[src/rtl/timer_output_monitor.sv]
// -----------------------------------------------------------------------------
// timer_output_monitor
//
// Period checker for the two-channel programmable timer. Each channel watches
// its divided-clock output while its gate is open, measures the distance in
// clk cycles between rising edges, and compares it with the expected divisor.
//
// Ports:
//   clk, rst_n          system clock, asynchronous active-low reset
//   g0, g1              channel gates; measurement only while high
//   out0, out1          timer divided-clock outputs (synchronous to clk)
//   exp0, exp1          expected period in cycles, 0 encodes 16
//   clr_err             synchronous clear of err_cnt
//   period0, period1    last completed period (saturates at 2^CNT_W-1)
//   valid0, valid1      one-cycle pulse when period* updates
//   mismatch0/1         one-cycle pulse with valid* when period != expected
//   stall0, stall1      gate open but no rising edge for TIMEOUT cycles
//   err_cnt             saturating count of mismatches on both channels
// -----------------------------------------------------------------------------
module timer_output_monitor #(
    parameter int CNT_W   = 8,
    parameter int TIMEOUT = 64
) (
    input  logic             clk,
    input  logic             rst_n,
    input  logic             g0,
    input  logic             g1,
    input  logic             out0,
    input  logic             out1,
    input  logic [3:0]       exp0,
    input  logic [3:0]       exp1,
    input  logic             clr_err,
    output logic [CNT_W-1:0] period0,
    output logic [CNT_W-1:0] period1,
    output logic             valid0,
    output logic             valid1,
    output logic             mismatch0,
    output logic             mismatch1,
    output logic             stall0,
    output logic             stall1,
    output logic [7:0]       err_cnt
);

    typedef enum logic [1:0] {IDLE, ARMED, MEASURE} state_t;

    localparam logic [CNT_W-1:0] CNT_MAX   = '1;
    localparam logic [CNT_W-1:0] TIMEOUT_C = CNT_W'(TIMEOUT);

    // Channel inputs gathered into arrays so both channels share one body.
    logic [1:0]       gate;
    logic [1:0]       outs;
    logic [3:0]       exp_v   [2];

    state_t           state   [2];
    logic [1:0]       prev;
    logic [CNT_W-1:0] cnt     [2];
    logic [CNT_W-1:0] period  [2];
    logic [1:0]       valid;
    logic [1:0]       mismatch;
    logic [1:0]       stall;

    logic [1:0]       rise;
    logic [1:0]       mis_next;
    logic [CNT_W-1:0] cnt_inc [2];
    logic [CNT_W-1:0] exp_e   [2];
    logic [8:0]       err_sum;

    assign gate     = {g1, g0};
    assign outs     = {out1, out0};
    assign exp_v[0] = exp0;
    assign exp_v[1] = exp1;

    // NOTE: every always_comb output gets a default first so no path leaves
    // a value unassigned, which would otherwise infer a latch.
    always_comb begin
        rise     = '0;
        mis_next = '0;
        cnt_inc  = '{default: '0};
        exp_e    = '{default: '0};
        for (int n = 0; n < 2; n++) begin
            rise[n]    = outs[n] & ~prev[n];
            exp_e[n]   = (exp_v[n] == 4'd0) ? CNT_W'(16) : CNT_W'(exp_v[n]);
            cnt_inc[n] = (cnt[n] == CNT_MAX) ? cnt[n] : cnt[n] + 1'b1;
            // Gate low wins over a coincident rise, so it masks the mismatch.
            mis_next[n] = gate[n] && rise[n] && (state[n] == MEASURE) &&
                          (cnt[n] != exp_e[n]);
        end
    end

    // Both channels' next mismatch values feed the counter so that err_cnt
    // moves on the same edge that mismatch* becomes visible.
    assign err_sum = {1'b0, err_cnt} + 9'(mis_next[0]) + 9'(mis_next[1]);

    // NOTE: sequential state uses non-blocking assignments only, so every
    // register samples the pre-edge values regardless of statement order.
    always_ff @(posedge clk or negedge rst_n) begin
        if (!rst_n) begin
            // NOTE: every register here is small control state and is
            // cleared by reset; there is no memory array left unreset.
            prev     <= '0;
            valid    <= '0;
            mismatch <= '0;
            stall    <= '0;
            for (int n = 0; n < 2; n++) begin
                state[n]  <= IDLE;
                cnt[n]    <= '0;
                period[n] <= '0;
            end
        end else begin
            prev     <= outs;
            valid    <= '0;
            mismatch <= '0;
            for (int n = 0; n < 2; n++) begin
                case (state[n])
                    IDLE: begin
                        cnt[n]   <= '0;
                        stall[n] <= 1'b0;
                        if (gate[n]) state[n] <= ARMED;
                    end
                    ARMED, MEASURE: begin
                        if (!gate[n]) begin
                            // Partial count is dropped; no valid pulse.
                            state[n] <= IDLE;
                            cnt[n]   <= '0;
                            stall[n] <= 1'b0;
                        end else if (rise[n]) begin
                            // The rise edge itself is cycle 1 of the next period.
                            cnt[n]   <= CNT_W'(1);
                            stall[n] <= 1'b0;
                            if (state[n] == MEASURE) begin
                                period[n]   <= cnt[n];
                                valid[n]    <= 1'b1;
                                mismatch[n] <= mis_next[n];
                            end
                            state[n] <= MEASURE;
                        end else begin
                            cnt[n] <= cnt_inc[n];
                            if (cnt_inc[n] == TIMEOUT_C) stall[n] <= 1'b1;
                        end
                    end
                    default: state[n] <= IDLE;
                endcase
            end
        end
    end

    always_ff @(posedge clk or negedge rst_n) begin
        if (!rst_n) begin
            err_cnt <= '0;
        end else if (clr_err) begin
            err_cnt <= '0;
        end else begin
            err_cnt <= (err_sum > 9'd255) ? 8'd255 : err_sum[7:0];
        end
    end

    assign period0   = period[0];
    assign period1   = period[1];
    assign valid0    = valid[0];
    assign valid1    = valid[1];
    assign mismatch0 = mismatch[0];
    assign mismatch1 = mismatch[1];
    assign stall0    = stall[0];
    assign stall1    = stall[1];

endmodule
[config.mk]
export PLATFORM = asap7
export DESIGN_NAME = timer_output_monitor
export DESIGN_NICKNAME = d
export VERILOG_FILES = /design/src/rtl/timer_output_monitor.sv
export SDC_FILE = /design/constraint.sdc
export NUM_CORES = 1
export LEC_CHECK = 0
export BUFFER_PORTS_ARGS = -buffer_cell BUFx3_ASAP7_75t_R
export CORE_UTILIZATION = 55
export CORNER = BC
export DETAILED_ROUTE_END_ITERATION = 10
export PLACE_DENSITY = 0.9
export REMOVE_ABC_BUFFERS = 1
export SYNTH_ARGS = -nofsm -noshare
export SYNTH_HDL_FRONTEND = slang
export SYNTH_SLANG_ARGS = --single-unit
[constraint.sdc]
# times in ps, capacitances in fF
create_clock -name clk -period 365 [get_ports clk]
set_clock_uncertainty 15 [all_clocks]
set_input_delay 18.25 -clock clk [delete_from_list [all_inputs] [get_ports clk]]
set_output_delay 18.25 -clock clk [all_outputs]
set_load 1 [all_outputs]
# After elaboration in Yosys (flattened, before gate mapping)
# Cells that the tools add are included.
[word_totals] wordCells=101 register_bits=52 out_inout_bits=30
[op_classes] reduce_logical=20 n_eq_ne=16 bitwise_logic=4 n_mux=44 magnitude_cmp=1 n_addsub=4
[ops] op="$mux W8" count=8
[ops] op="$pmux W8 S2" count=2
[ops] op="$mux W1" count=22
[ops] op="$add A8 B1 Y8 const B" count=2
[ops] op="$eq A8 B7 Y1 const B" count=2
[ops] op="$eq A8 B8 Y1 const B" count=2
[ops] op="$ne A8 B5 Y1" count=2
[ops] op="$mux W2" count=6
[ops] op="$mux W5" count=2
[ops] op="$add A8 B1 Y9" count=1
[ops] op="$add A9 B1 Y9" count=1
[ops] op="$gt A9 B8 Y1 const B" count=1
[ops] op="$logic_not A4 Y1" count=2
[ops] op="$ne A4 B4 Y1 const B" count=2
[ops] op="$pmux W2 S2" count=2
[ops] op="$reduce_and A2 Y1" count=4
[ops] op="$reduce_and A4 Y1" count=2
[ops] op="$logic_and A1 B1 Y1" count=6
[ops] op="$ne A3 B3 Y1 const B" count=2
[ops] op="$eq A2 B1 Y1 const B" count=2
[ops] op="$eq A2 B2 Y1 const B" count=2
[ops] op="$logic_not A2 Y1" count=2
[ops] op="$ne A2 B2 Y1 const B" count=2
[ops] op="$pmux W1 S2" count=2
[ops] op="other kinds (4)" count=8

# Longest topological paths before layout
[depth] word_depth=10 depth_mapped=11 depth_no_buf=9

# Least setup slack after synthesis
# Ideal clock, no wire load.
[synth_path] kind="register -> register" start="register state[3] (netlist name)" end="register err_cnt[0]" setup_time_ps=15.2 n_path_buf=3 path_slack_ps=29.5 required_time_ps=334.8 stages_incl_launch_ff=12 t_arrival_ps=305.2 cell_sequence="DFFASRHQNx1 > INVx1 > AND5x1 > BUFx2 > BUFx2 > OA21x2 > FAx1 > OR4x1 > OR3x1 > OR3x1 > BUFx3 > AOI21x1"
[synth_via] elab_chain_len=8
[synth_rtl] element="start, declared" line="54" text="state_t state [2];"
[synth_rtl] element="start signal, assigned by index" line="105" text="state[n] <= IDLE;"
[synth_rtl] element="start signal, assigned by index" line="118" text="if (gate[n]) state[n] <= ARMED;"
[synth_rtl] element="start signal, assigned by index" line="123" text="state[n] <= IDLE;"
[synth_rtl] element="$eq A2 B2 Y1 (*)" line="85" text="mis_next[n] = gate[n] && rise[n] && (state[n] == MEASURE) &&"
[synth_rtl] element="$logic_and A1 B1 Y1 (*) (2 in a row)" line="85"
[synth_rtl] element="$add A8 B1 Y9 (*)" line="92" text="assign err_sum = {1'b0, err_cnt} + 9'(mis_next[0]) + 9'(mis_next[1]);"
[synth_rtl] element="$add A9 B1 Y9 (*)" line="92"
[synth_rtl] element="$gt A9 B8 Y1" line="153" text="err_cnt <= (err_sum > 9'd255) ? 8'd255 : err_sum[7:0];"
[synth_rtl] element="$mux W8 (*)" line="153"
[synth_rtl] element="$mux W8 (*)" line="150" text="end else if (clr_err) begin"
[synth_rtl] element="end signal, assigned" line="153"
[synth_rtl] element="end, declared" line="41" text="output logic [7:0] err_cnt"
# Every way passes the cells marked *; elsewhere a longest branch is shown, timed or not.
# A chain may end at the register's enable or synchronous reset.

# Worst setup path after layout
[layout_path] start="register cnt[1] (netlist name)" end="register err_cnt[1]"
[layout_via] elab_chain_len=6
[layout_rtl] element="start, declared" line="56" text="logic [CNT_W-1:0] cnt [2];"
[layout_rtl] element="start signal, assigned by index" line="137" text="cnt[n] <= cnt_inc[n];"
[layout_rtl] element="$ne A8 B5 Y1 (*)" line="86" text="(cnt[n] != exp_e[n]);"
[layout_rtl] element="$logic_and A1 B1 Y1 (*)" line="85"
[layout_rtl] element="$add A9 B1 Y9 (*)" line="92"
[layout_rtl] element="$gt A9 B8 Y1" line="153"
[layout_rtl] element="$mux W8 (*)" line="153"
[layout_rtl] element="$mux W8 (*)" line="150"
# Marks and branches as above.

==> impl_results.md <==
- Global Route Usage Sum: between 8 and 9%
- Vias/cell: 6.420
- Post-CTS setup buffer count: 0
- Worst setup SP type: flip-flop
- Core area: slightly above 70 µm²
- Period minus WS final: 331.8 ps
- Clock Sinks: 52
- Starting density of the core: 57.29%
- CTS root buf: BUFx2
- Die Y: 10.65 µm
- Routed wire per std cell: 1.551 µm
- Slowest cell delay on critical path: 66 ps
- IR drop worst, VDD: about 0.0022 V
- Flops & latches, synth: 52
- Final Hold Viols: 0
- Final nets: 412
- Clock Latency Late Sink: between 40 and 50 ps
- Slowest cell on the critical path: DFFASRHQNx1
- DR vias: 2947
- Sequential fraction of the synthesis area: between 40% and 50%
- Req. time, crit path: 381 ps
- Pre-antenna DRT Iters: 3
- Final Max Tran Viols: 0
- Worst-path fanout max: 8
- Synth warn: 1
- Die X: ~11 µm
- Drt first-iter violations: about 110
- Setup violators final: 0
- Slew @ Worst Pin: 170.1 ps
- Vias in the first global route: 2748
- Hold WC Path Type: primary input to flip-flop
- Crit path launch: cnt[1]$_DFFE_PN0P_
- Max-slew headroom: 46.83%
- PD cells: roughly 7300 mW/mm²
- WP data arrival: 348 ps
- CP Cell Sequence: XOR2x2, AND4x1, AND5x1, NOR2x1, FAx1, OR4x1, OR3x1, OR3x1, AOI21x1, BUFx2
- Post-DP HPWL: 519.9 µm
- Ports: 45
- Ratio of cells with drive above 1 in the final layout: 33.75%
- RR Startpoint: cnt[1]$_DFFE_PN0P_
- Drt drc: 0
- Crit path kind: flip-flop to flip-flop
- GP Congestion: ~0.58
- Reg clk slew, reported paths: roughly 36 ps
- Clock Path Buffers: 2
- Post-Syn Area: 41.17 µm²
- Synth unique cells: 32
- Die area: 113.5 µm²
- Largest net degree at the start of global routing: 53
- CP top delay family: simple AND/OR/NAND/NOR gates
- Row Count: 31
- CP bufs+invs: 1
- Setup TNS: 0 ps
- Setup WS pre-CTS: ~52 ps
- CP Capture Type: flip-flop
- Setup slack after layout: roughly 33 ps
- CTS Buf Count: 5
- Placed cell areas: 48.20 µm²
- Final instance area: ~50 µm²
- Post-route ant nets: 0
- Hold Startpoint: g1
- # diodes: 0
- First-pass GRT wire length: 1200 µm
- Status: finished, final reports clean
- Mean post-synth cell area: 0.1450 µm²
- IO buf count: 44
- Area Overhead vs Synth: 22.03%
- H-tree levels: 2
- CTS tree: built
- F_max: approximately 3000 MHz
- GRT overflow: 0
- RSZ-0062 raised after global routing: no
- Most used cell, CP: OR3x1
- Static leakage: roughly 0.025 µW
- Max cap viols: 0
- Post-Synthesis Cells: approximately 280
- Part of the cycle the worst path needs: 90.89%
- Final WL: 712 µm
## stage by stage
stage               total power [µW]  utilization [%]  hold WS (ps)  cells
CTS                            369.8            69.91        0.5641    459
global placement               272.8            67.07         5.366    431
finish                         369.0            69.91         1.770    459
floorplan                      237.1                -        -13.65    322
global route                   380.4            69.91       0.05473    459
detailed placement             274.0            67.07         5.354    431
## sequential cells by signal (all words and copies together) (netlist names)
signal and cells:
valid 2, cnt 16, state 4, mismatch 2, period1 8, prev 2
err_cnt 8, period0 8, stall 2
## final cells by class
class	count	area [µm²]
Clock buffer	5	0.3645
Clock inverter	3	0.2187
Fill cell	394	21.62
Inverter	49	2.143
Multi-Input combinational cell	169	18.15
Sequential cell	52	19.71
Tap cell	62	1.808
Tie cell	52	2.274
Timing Repair Buffer	67	5.570
## where the power goes
group / leakage (µW) / total [µW] / switching [µW] / internal, µW
combinational: 0.0195 / 98.7 / 44.1 / 54.6
clock: 0.000364 / 95.5 / 71.6 / 23.9
sequential: 0.00555 / 175 / 11.7 / 163
total: 0.0254 / 369 / 127 / 242
## worst paths after layout
path	to	slack [ps]	cells past startpoint
worst max-delay path	err_cnt[1]$_DFF_PN0_	33	10
worst min-delay path	cnt[7]$_DFFE_PN0P_	2	4
worst max register to register	err_cnt[1]$_DFF_PN0_	33	10
worst min register to register	stall[0]$_DFFE_PN0P_	26	1
max in group asynchronous	err_cnt[1]$_DFF_PN0_	289	3
min in group asynchronous	prev[1]$_DFF_PN0_	9	3
## Yosys cell counts
library cell	n	area (µm²)
OR5x2	1	0.1312
BUFx6f	2	0.2916
AO32x2	1	0.1312
OA21x2	23	2.347
NAND3x1	3	0.4811
OR2x2	6	0.5249
OR5x1	4	0.4666
BUFx2	9	0.6561
OR4x1	10	1.021
OA211x2	5	0.5832
INVx1	49	2.143
NAND2x1	21	1.837
AND2x2	5	0.4374
AO22x1	1	0.1312
AO221x1	1	0.1458
AOI22x1	1	0.1458
AO21x1	9	0.7873
OAI21x1	8	0.9331
OR3x1	11	0.9623
DFFASRHQNx1	52	19.71
OR4x2	2	0.2333
AND3x1	9	0.7873
AND4x1	3	0.3062
XOR2x2	6	0.9623
TIEHIx1	1	0.04374
AOI21x1	14	1.633
XNOR2x2	9	1.443
NOR2x1	12	1.050
AND5x1	2	0.2333
FAx1	1	0.2041
AO211x2	1	0.2333
BUFx3	2	0.1750
## layout by cell type (no fill, tap or decap), drive strengths merged
cell type  count
AND2           5
AND3           9
AND4           3
AND5           2
AO21           9
AO211          1
AO22           1
AO221          1
AO32           1
AOI21         14
AOI22          1
BUF           72
DFFASRHQN     52
FA             1
INV           52
NAND2         21
NAND3          3
NOR2          12
OA21          23
OA211          5
OAI21          8
OR2            6
OR3           11
OR4           12
OR5            5
TIEHI         52
XNOR2          9
XOR2           6
## tightest hold or removal path: stages
cell	delay [ps]
BUFx2	10
BUFx3	13
NAND3x1	22
AOI22x1	10
## per-layer routing
layer  GRT usage [%]  routed length [µm]  vias up
M6                 0                   0        0
M4             2.236                  71       38
M7                 0                   0        -
M5             2.776                  30        0
M3             17.02                 366      182
M2             17.56                 244     1618
M1                 -                   -     1109
## logic make-up (layout without fill, tap and decap cells)
logic type	count (synthesis)	count (layout)	synth area share (%)
AND/OR/NAND/NOR	89	89	20.57
flip-flops	52	52	47.88
adder cells (fa/ha/maj)	1	1	0.4958
other	1	52	0.1062
AO/OA/AOI/OAI	64	64	17.17
XOR/XNOR	15	15	5.843
buffers and inverters	62	124	7.932
## what timing repair did
item,CTS,global route
gates resized for setup,0,0
endpoints found under the hold margin,79,0
hold buffers,20,0
Power figures use the tool's default switching activity.
